**src/rtl/multicycle_ctrl.sv**
```systemverilog
// Multicycle MIPS-subset control unit: FETCH/DECODE/EXEC/MEM/WB sequencing,
// datapath strobe decode, and memory-ready timeout trapping.
module multicycle_ctrl #(
  parameter int unsigned MEM_TIMEOUT = 15
) (
  input  logic        Clk,
  input  logic        Reset,
  input  logic [31:0] Instr,
  input  logic        Zero,
  input  logic        IMemReady,
  input  logic        DMemReady,
  output logic        IMemReq,
  output logic        IRWrite,
  output logic        PCWrite,
  output logic        DMemRead,
  output logic        DMemWrite,
  output logic        RegWrite,
  output logic        MemtoReg,
  output logic        ALUASrc,
  output logic        ExtendSign,
  output logic [1:0]  PCSrc,
  output logic [1:0]  RegDst,
  output logic [1:0]  RegDataSel,
  output logic [3:0]  ALUControl,
  output logic [2:0]  ALUBSrc,
  output logic [2:0]  State,
  output logic        Illegal,
  output logic        Fault
);

  localparam int unsigned CNT_W = (MEM_TIMEOUT > 1) ? $clog2(MEM_TIMEOUT) : 1;

  localparam logic [5:0] OP_R     = 6'd0;
  localparam logic [5:0] OP_J     = 6'd2;
  localparam logic [5:0] OP_JAL   = 6'd3;
  localparam logic [5:0] OP_BEQ   = 6'd4;
  localparam logic [5:0] OP_BNE   = 6'd5;
  localparam logic [5:0] OP_ADDI  = 6'd8;
  localparam logic [5:0] OP_ADDIU = 6'd9;
  localparam logic [5:0] OP_ANDI  = 6'd12;
  localparam logic [5:0] OP_ORI   = 6'd13;
  localparam logic [5:0] OP_LW    = 6'd35;
  localparam logic [5:0] OP_SW    = 6'd43;

  localparam logic [5:0] F_SLL  = 6'd0;
  localparam logic [5:0] F_JR   = 6'd8;
  localparam logic [5:0] F_ADD  = 6'd32;
  localparam logic [5:0] F_ADDU = 6'd33;
  localparam logic [5:0] F_SUB  = 6'd34;
  localparam logic [5:0] F_AND  = 6'd36;
  localparam logic [5:0] F_OR   = 6'd37;
  localparam logic [5:0] F_XOR  = 6'd38;
  localparam logic [5:0] F_NOR  = 6'd39;
  localparam logic [5:0] F_SLT  = 6'd42;

  typedef enum logic [2:0] {
    FETCH  = 3'd0,
    DECODE = 3'd1,
    EXEC   = 3'd2,
    MEM    = 3'd3,
    WB     = 3'd4,
    TRAP   = 3'd5
  } state_t;

  typedef enum logic [2:0] {
    C_ALU, C_LW, C_SW, C_BEQ, C_BNE, C_J, C_JR, C_JAL
  } cls_t;

  state_t           state, next_state;
  logic [CNT_W-1:0] wait_cnt;
  logic             fault_q;

  cls_t       cls;
  logic       legal;
  logic       r_type;
  logic [3:0] alu_ctl;
  logic [2:0] alu_b;
  logic       alu_a;
  logic       ext_sign;
  logic       cnt_hit;
  logic       waiting;

  // Instruction decode; meaningful whenever Instr holds the current IR.
  always_comb begin
    cls      = C_ALU;
    legal    = 1'b1;
    r_type   = 1'b0;
    alu_ctl  = 4'd0;
    alu_b    = 3'd0;
    alu_a    = 1'b0;
    ext_sign = 1'b0;
    case (Instr[31:26])
      OP_R: begin
        r_type = 1'b1;
        case (Instr[5:0])
          F_ADD, F_ADDU: alu_ctl = 4'd2;
          F_SUB:         alu_ctl = 4'd6;
          F_AND:         alu_ctl = 4'd0;
          F_OR:          alu_ctl = 4'd1;
          F_XOR:         alu_ctl = 4'd4;
          F_NOR:         alu_ctl = 4'd3;
          F_SLT:         alu_ctl = 4'd7;
          F_SLL: begin
            alu_ctl = 4'd10;
            alu_b   = 3'd4;
            alu_a   = 1'b1;
          end
          F_JR:          cls = C_JR;
          default:       legal = 1'b0;
        endcase
      end
      OP_ADDI: begin
        alu_ctl  = 4'd2;
        alu_b    = 3'd1;
        ext_sign = 1'b1;
      end
      OP_ADDIU: begin
        alu_ctl = 4'd2;
        alu_b   = 3'd1;
      end
      OP_ANDI: begin
        alu_ctl = 4'd0;
        alu_b   = 3'd1;
      end
      OP_ORI: begin
        alu_ctl = 4'd1;
        alu_b   = 3'd1;
      end
      OP_LW, OP_SW: begin
        cls      = (Instr[31:26] == OP_LW) ? C_LW : C_SW;
        alu_ctl  = 4'd2;
        alu_b    = 3'd1;
        ext_sign = 1'b1;
      end
      OP_BEQ, OP_BNE: begin
        cls      = (Instr[31:26] == OP_BEQ) ? C_BEQ : C_BNE;
        alu_ctl  = 4'd6;
        ext_sign = 1'b1;
      end
      OP_J:    cls = C_J;
      OP_JAL:  cls = C_JAL;
      default: legal = 1'b0;
    endcase
  end

  assign cnt_hit = (wait_cnt == CNT_W'(MEM_TIMEOUT - 1));
  assign waiting = ((state == FETCH) && !IMemReady) || ((state == MEM) && !DMemReady);

  // Next state and Mealy outputs; Reset forces every strobe low immediately.
  always_comb begin
    next_state = state;
    IMemReq    = 1'b0;
    IRWrite    = 1'b0;
    PCWrite    = 1'b0;
    DMemRead   = 1'b0;
    DMemWrite  = 1'b0;
    RegWrite   = 1'b0;
    MemtoReg   = 1'b0;
    ALUASrc    = 1'b0;
    ExtendSign = 1'b0;
    PCSrc      = 2'd0;
    RegDst     = 2'd0;
    RegDataSel = 2'd0;
    ALUControl = 4'd0;
    ALUBSrc    = 3'd0;
    Illegal    = 1'b0;
    if (!Reset) begin
      case (state)
        FETCH: begin
          IMemReq = 1'b1;
          if (IMemReady) begin
            IRWrite    = 1'b1;
            PCWrite    = 1'b1;
            next_state = DECODE;
          end else if (cnt_hit) begin
            next_state = TRAP;
          end
        end
        DECODE: begin
          if (Instr == 32'd0) begin
            next_state = FETCH;
          end else if (!legal) begin
            Illegal    = 1'b1;
            next_state = FETCH;
          end else begin
            next_state = EXEC;
          end
        end
        EXEC: begin
          ALUControl = alu_ctl;
          ALUBSrc    = alu_b;
          ALUASrc    = alu_a;
          ExtendSign = ext_sign;
          next_state = FETCH;
          case (cls)
            C_ALU:      next_state = WB;
            C_LW, C_SW: next_state = MEM;
            C_BEQ: if (Zero) begin
              PCWrite = 1'b1;
              PCSrc   = 2'd1;
            end
            C_BNE: if (!Zero) begin
              PCWrite = 1'b1;
              PCSrc   = 2'd1;
            end
            C_J: begin
              PCWrite = 1'b1;
              PCSrc   = 2'd2;
            end
            C_JR: begin
              PCWrite = 1'b1;
              PCSrc   = 2'd3;
            end
            C_JAL: begin
              PCWrite    = 1'b1;
              PCSrc      = 2'd2;
              RegWrite   = 1'b1;
              RegDst     = 2'd2;
              RegDataSel = 2'd1;
            end
            default: next_state = FETCH;
          endcase
        end
        MEM: begin
          DMemRead  = (cls == C_LW);
          DMemWrite = (cls == C_SW);
          // Ready wins over a simultaneous timeout.
          if (DMemReady) begin
            next_state = (cls == C_LW) ? WB : FETCH;
          end else if (cnt_hit) begin
            next_state = TRAP;
          end
        end
        WB: begin
          RegWrite   = 1'b1;
          RegDst     = r_type ? 2'd1 : 2'd0;
          MemtoReg   = (cls == C_LW);
          next_state = FETCH;
        end
        TRAP:    next_state = TRAP;
        default: next_state = FETCH;
      endcase
    end
  end

  // State register, wait counter (cleared on every state change) and sticky fault.
  always_ff @(posedge Clk or posedge Reset) begin
    if (Reset) begin
      state    <= FETCH;
      wait_cnt <= '0;
      fault_q  <= 1'b0;
    end else begin
      state <= next_state;
      if (next_state != state) begin
        wait_cnt <= '0;
      end else if (waiting) begin
        wait_cnt <= wait_cnt + CNT_W'(1);
      end
      if (next_state == TRAP) begin
        fault_q <= 1'b1;
      end
    end
  end

  assign State = state;
  assign Fault = fault_q;

endmodule

```
**config.mk**
```make
export PLATFORM = asap7
export DESIGN_NAME = multicycle_ctrl
export DESIGN_NICKNAME = d
export VERILOG_FILES = /design/src/rtl/multicycle_ctrl.sv
export SDC_FILE = /design/constraint.sdc
export NUM_CORES = 1
export LEC_CHECK = 0
export BUFFER_PORTS_ARGS = -buffer_cell BUFx3_ASAP7_75t_R
export CAP_MARGIN = 40
export CORE_UTILIZATION = 31
export CORNER = TC
export CTS_BUF_LIST = BUFx8_ASAP7_75t_R
export CTS_CLUSTER_DIAMETER = 30
export CTS_CLUSTER_SIZE = 40
export DETAILED_ROUTE_END_ITERATION = 12
export PLACE_DENSITY = 0.68
export SKIP_CTS_REPAIR_TIMING = 1
export SYNTH_ARGS = -nofsm -noshare
export SYNTH_HDL_FRONTEND = slang
export SYNTH_SLANG_ARGS = --single-unit
```
**constraint.sdc**
```tcl
# times in ps, capacitances in fF
create_clock -name Clk -period 640 [get_ports Clk]
set_input_delay 128 -clock Clk [delete_from_list [all_inputs] [get_ports Clk]]
set_output_delay 128 -clock Clk [all_outputs]
set_load 2 [all_outputs]
```
# Yosys cells after proc, flatten, opt, wreduce, memory -nomap -nowiden
# Cells that the tools add are included.
# Widths: inputs -> output; s select.
# word_totals
output_inout_bits,27
ff_bits,8
elab_cells,128
# op_classes
addsub,1
reduce_logical,22
n_eq_ne,34
n_mux,68
# ops
operator,n
$eq 6x6->1 const B,10
$mux 1,35
$logic_not 32->1,1
$eq 6x4->1 const B,5
$mux 3,10
$pmux 3 s5,2
$pmux 4 s7,1
$eq 3x3->1 const B,7
$reduce_or 10->1,2
$mux 4,4
$pmux 4 s4,1
$mux 2,7
$eq 3x2->1 const B,4
$eq 6x2->1 const B,2
$eq 6x3->1 const B,2
$logic_not 6->1,2
$pmux 3 s2,2
$reduce_or 2->1,5
$pmux 2 s4,1
$eq 3x1->1 const B,2
$logic_not 3->1,2
$pmux 1 s2,3
$reduce_or 6->1,1
$reduce_or 5->1,1
other kinds (11),13

# Depth between registers and ports, before layout
# Gate-level depths: netlist of the first run.
# logic_depth
depth_word,10
depth_mapped,8
mapped_depth_nobuf,6

# Least setup slack after synthesis of the first run
# No wires, ideal clock.
# synth_path
kind,input to output
start,input Reset
end,output RegDst[1]
cell_stages,6
path_slack_ps,176.1
arrival_time_ps,335.9
path_cell_list,BUFx2 > INVx1 > AND4x1 > BUFx2 > AND3x1 > BUFx2
# synth_between
elab_chain_cells,1
# synth_lines
element,line,source
from (decl),7,"input logic Reset,"
$mux 2,167,if (!Reset) begin
to (decl),22,"output logic [1:0] RegDst,"
# No other way between the ends.

# Final worst setup path of the first run
# layout_path
start,input Reset
end,output RegWrite
# layout_between
elab_chain_cells,1
# layout_lines
element,line,source
$mux 1,167,
to (decl),17,"output logic RegWrite,"
# No other way between the ends.

==> metrics.md, run 1 <==
| Metric | Value |
|---|---|
| Routed Antenna Nets | `0` |
| # IOs | `64` |
| Worst-Skew Late Latency | `41 ps` |
| First-pass GRT wire length | `725 um` |
| Die Wd | `between 9 and 10 um` |
| WP data required | `between 500 and 600 ps` |
| WS Path Type | `in -> out` |
| Most common cell after layout, fill and taps aside | `BUFx3` |
| Switching part of the total | `0.3549` |
| Largest net degree at the start of global routing | `13` |
| Most frequent cells in the layout | `BUFx3 (61), INVx1 (19), AND3x1 (13), AND2x2 (13)` |
| Yosys warns | `1` |
| Seq/Total Area, Yosys | `0.1652` |
| Vias | `between 1.5k and 2k` |
| CP endpoint kind | `output pin` |
| Tot GR Track Use | `0.05703` |
| Initial core utilization | `0.3166` |
| Reg clk slew, reported paths | `10 ps` |
| Int Pwr | `0.00004644 W` |
| Ys async rst share | `1.000` |
| #FFs+latches synth | `8` |
| VDD IR max | `about 0.65 mV` |
| Max-Cap Viols | `0` |
| Syn Inst Count | `between 150 and 200` |
| Final Skew | `approximately 0.72 ps` |
| Synth cell types | `just over 40` |
| Hold Path Class | `reg -> reg` |
| Tot Pwr | `roughly 0.000072 W` |
| Netlist Area Pre-Place | `roughly 18 um2` |
| Die Ht | `9.695 um` |
| Setup TNS | `0 ps` |
| RSZ-0062 raised after global routing | `false` |
| Final setup vio count | `0` |
| Cell mode on critical path | `BUFx3` |
| Synth top area cells | `DFFASRHQNx1 (17%), AND2x2 (6.2%), AND3x1 (6.2%)` |
| Clk pwr share | `0.289` |
| GP Congestion | `0.5243` |
| Flop pwr share | `0.248` |
| Slew Limit Headroom | `0.6931` |
| Routed wire length | `436 um` |
| Via count of the first global-routing pass | `approximately 1.7k` |
| Lkg Pwr | `around 22 nW` |
| Crit Path Max Fanout | `12` |
| Cell taking the most area after synthesis | `DFFASRHQNx1` |
| Drc violations | `0` |
| HPWL Detailed | `around 380 um` |
| Final period utilization | `0.7496` |
| Worst path max stage delay | `a little over 70 ps` |
| Clk buf depth | `2` |
| CTS buffer count | `3` |
| Grt total ovfl | `0` |
| Core area | `roughly 58 um2` |
| Htree depth | `1` |
| Final nets | `260` |
| CP startpoint kind | `primary input` |
| Period minus WS final | `479.7 ps` |
| CP arrival | `352 ps` |
| Highest Clock Rate | `between 2000 and 2500 MHz` |
| Worst-path cell chain | `BUFx3 > INVx1 > AND4x1 > AND3x1 > AO21x1 > BUFx3` |
| Antenna diodes | `0` |
| Area delta synth->final | `35.66%` |
| Clk sinks | `8` |
| P_sw | `approximately 0.000026 W` |
| Mean post-synth cell area | `roughly 0.11 um2` |
| PortBufs | `approximately 60` |
| PwrDens | `2892 nW/um2` |
| Fin util | `0.4296` |
| Outcome | `finished clean` |
| First-pass iteration count of the detailed router | `3` |
| Vias per cell | `~6.3` |
| Worst-Margin Slew | `98.20 ps` |
| Fin. Hold Viols | `0` |
| Drt wl/cell | `around 1.6 um` |
| Full die area | `between 90 and 100 um2` |
| Row count | `28` |
| Gate power share | `0.463` |
| Slew Viols, Final | `0` |
| Fraction of layout cells with a size suffix above 1 | `0.4887` |
| Dominant synthesized flop cell | `DFFASRHQNx1` |
| Initial DRC count | `24` |
| Root buffer cell | `BUFx8` |
| TritonCTS clock tree | `done` |
| CP max-delay cell | `AND4x1` |
| Synth top area share | `0.1652` |
[final timing paths]
path                          start          end  slack [ps]  depth (start not counted)
max in group asynchronous     Reset  wait_cnt[3]         502                          2
min                           Fault        Fault          56                          1
min reg2reg                   Fault        Fault          56                          1
max reg2reg                State[0]        Fault         313                          6
min in group asynchronous     Reset     State[1]         115                          2
max                           Reset     RegWrite         160                          6
[synth_stat cells, types with 3 or more instances]
cell,n
AND4x1,5
BUFx2,9
XOR2x2,3
OR4x1,8
OA21x2,5
AND3x1,13
OR5x1,3
OR3x1,4
AND5x1,4
OA211x2,8
OAI21x1,3
AND2x2,13
NOR2x1,10
DFFASRHQNx1,8
INVx1,19
AO21x1,10
BUFx6f,3
NAND2x1,6
[metal layers]
metal / routed length, um / share of wire / global-route usage
M4: 40 / 0.092 / 0.02109
M5: 47 / 0.11 / 0.03914
M7: 0 / 0 / 0
M2: 146 / 0.33 / 0.1135
M3: 201 / 0.46 / 0.1070
M6: 0 / 0 / 0
[cell families after synthesis]
logic type      synth area share
simple gates              0.4051
compound gates            0.2581
buf+inv                   0.1231
flops                     0.1652
xor+xnor                 0.04369
other cells             0.004766
[area by class of cell]
cell class	instances	area (um2)
clock buffer	3	0.5249
fill	319	33.07
inverter	21	0.9623
multi-input combinational	118	12.98
sequential	8	3.033
tap	56	1.633
tie	10	0.4374
timing repair buffer	61	5.336
[state kept, by name, summed over array words and instances, names as in the netlist]
register	count
wait_cnt	4
State	3
Fault	1
[power by group through the flow]
stage	Combinational, W	Clock, W	Sequential, W
after global routing	0.0000351	0.0000216	0.0000181
after CTS	0.0000335	0.0000211	0.0000178
after floorplan	0.0000271	0	0.0000153
after global placement	0.0000333	0	0.0000180
after detailed placement	0.0000335	0	0.0000178
final	0.0000334	0.0000208	0.0000178
[per-stage QoR]
stage | hold slack (ps) | setup WS [ps] | area [um2] | cells
2_1_floorplan | 53.49 | 176.1 | 18.71 | 171
4_1_cts | 56.58 | 157.9 | 24.90 | 277
5_1_grt | 58.93 | 148.0 | 24.90 | 277
3_5_place_dp | 56.58 | 159.6 | 24.38 | 274
6_report | 55.63 | 160.3 | 24.90 | 277
3_3_place_gp | 56.56 | 160.7 | 24.38 | 274
[worst max-delay path, delay by kind of cell]
| family | cells | cell delay [ps] |
|---|---|---|
| AND/OR/NAND/NOR | 2 | 112 |
| buffers and inverters | 3 | 88 |
| AO/OA/AOI/OAI | 1 | 20 |
No activity file was read; power rests on OpenSTA's default activity.
==> run 2, diff against run 1 <==
Settings changed: PLACE_DENSITY 0.68 to 0.7.
Clock period 640 ps to 420 ps, I/O delays scaled along.
==> run 2 against run 1 <==
Count of clock-buffer cells in the layout did not move. Highest routed layer unchanged. Critical path depth rose by 2. Sequential power rose by 49%. Cell area rose by 0.70%. Power rose by 54%. Non-clock buffer count rose by 2. Via count fell by 0.63%. Largest power group unchanged. Worst hold slack improved by 0.25 ps. Clock skew rose by 0.14 ps.
==> metrics.md, run 2 (synthesis gave the netlist of run 1 again) <==
| Metric | Value |
|---|---|
| CP endpoint kind | `output pin` |
| WS Path Type | `in -> out` |
| Die Wd | `just under 10 um` |
| Reg clk slew, reported paths | `between 9 and 10 ps` |
| Largest net degree at the start of global routing | `12` |
| Clk buf depth | `2` |
| Worst-path cell chain | `BUFx3 > NOR3x2 > AND4x2 > AND5x2 > AO21x1 > AND2x2 > AO221x1 > BUFx3` |
| Root buffer cell | `BUFx8` |
| Tot GR Track Use | `0.05844` |
| Area delta synth->final | `36.62%` |
| Final setup vio count | `0` |
| Antenna diodes | `0` |
| First-pass iteration count of the detailed router | `4` |
| Core area | `around 58 um2` |
| Drc violations | `0` |
| Length in cells of the worst reg-to-reg path | `6` |
| Initial core utilization | `0.3166` |
| WP data required | `between 300 and 400 ps` |
| CP startpoint kind | `primary input` |
| CP arrival | `301 ps` |
| Highest Clock Rate | `around 2600 MHz` |
| Drt wl/cell | `about 1.6 um` |
| Worst R2R Setup Slack | `between 90 and 100 ps` |
| Full die area | `93.99 um2` |
| Crit path buf inv count | `2` |
| Lkg Pwr | `22.37 nW` |
| WHS Endpoint | `Fault` |
| CTS buffer count | `3` |
| Tot Pwr | `0.0001108 W` |
| Fin. Hold Viols | `0` |
| Setup TNS | `0 ps` |
| Clk sinks | `8` |
| Worst-Skew Late Latency | `41 ps` |
| Fin util | `0.4326` |
| Final nets | `around 260` |
| Fraction of layout cells with a size suffix above 1 | `0.4933` |
| PwrDens | `between 4000 and 5000 nW/um2` |
| Largest Register | `wait_cnt` |
| CP delay by family, top | `simple AND/OR/NAND/NOR gates` |
| Row count | `28` |
| Initial DRC count | `33` |
| Htree depth | `1` |
| Most common cell after layout, fill and taps aside | `BUFx3` |
| Slew Limit Headroom | `0.7100` |
| WP depth | `8` |
| Grt total ovfl | `0` |
| CP max-delay cell | `AND4x2` |
| Routed Antenna Nets | `0` |
| PortBufs | `slightly above 60` |
| R2r startpoint | `State[0]` |
| Worst-Margin Slew | `92.79 ps` |
| Worst path max stage delay | `between 40 and 50 ps` |
| Period minus WS final | `roughly 380 ps` |
| Outcome | `finished clean` |
| Vias per cell | `around 6.2` |
| GP Congestion | `around 0.50` |
| Most frequent cells in the layout | `BUFx3 (63), INVx1 (19), AND3x1 (13), AND2x2 (13)` |
| WHS Path Cells | `1` |
| Number of flip-flops in the largest register | `4` |
| Routed wire length | `~450 um` |
| HPWL Detailed | `approximately 380 um` |
| Final period utilization | `0.9157` |
| Dpl cells | `between 200 and 300` |
| Worst hold margin | `55.88 ps` |
| Crit Path Max Fanout | `7` |
| R2R Path End | `Fault` |
| Final Skew | `0.8551 ps` |
| Startpoint of the worst hold path | `Fault` |
| Via count of the first global-routing pass | `roughly 1.7k` |
| Hold Path Class | `reg -> reg` |
| Die Ht | `between 9 and 10 um` |
| TritonCTS clock tree | `done` |
| First-pass GRT wire length | `about 730 um` |
| VDD IR max | `0.8222 mV` |
| Final Non-Filler Cells | `approximately 280` |
| Max-Cap Viols | `0` |
| Cell mode on critical path | `BUFx3` |
| Vias | `1740` |
| Slew Viols, Final | `0` |
| # IOs | `between 60 and 70` |
| RSZ-0062 raised after global routing | `false` |
## run 2: cell types whose count changed in the layout (fill, tap and decap cells not counted), sizes merged
cell  delta
BUF      +2
## run 2: cell type report
cell class / instances / area, um2
clock buffers: 3 / 0.5249
fillers: 302 / 32.89
inverters: 21 / 0.9623
multi-input cells: 118 / 12.98
flip-flops and latches: 8 / 3.033
well taps: 56 / 1.633
tie cells: 10 / 0.4374
repair buffers: 63 / 5.511
## run 2: per-stage QoR
step | instance area [um2] | setup WS (ps)
6_report | 25.08 | 35.42
5_1_grt | 25.08 | 26.91
4_1_cts | 25.08 | 34.53
3_5_place_dp | 24.55 | 34.61
3_3_place_gp | 24.55 | 35.53
2_1_floorplan | 18.71 | 44.09
## run 2: report_power, final
group / total (W) / switching [W] / internal (W)
registers: 0.0000265 / 0.00000642 / 0.0000201
clock network: 0.0000323 / 0.00000820 / 0.0000241
logic: 0.0000520 / 0.0000249 / 0.0000271
total: 0.000111 / 0.0000396 / 0.0000712
## run 2: routing by layer
layer / share of wire / routed length (um) / global-route usage
M7: 0 / 0 / 0
M6: 0 / 0 / 0
M5: 0.095 / 43 / 0.03518
M4: 0.080 / 36 / 0.02235
M3: 0.47 / 210 / 0.1165
M2: 0.35 / 160 / 0.1120
## run 2: worst max-delay path by stage
stage | startpoint | end | slack [ps]
floorplan | Reset | RegDst[1] | 44
global placement | Instr[31] | PCWrite | 36
detailed placement | Instr[31] | PCWrite | 35
CTS | Instr[31] | PCWrite | 35
global route | Instr[31] | PCWrite | 27
finish | Instr[31] | PCWrite | 35
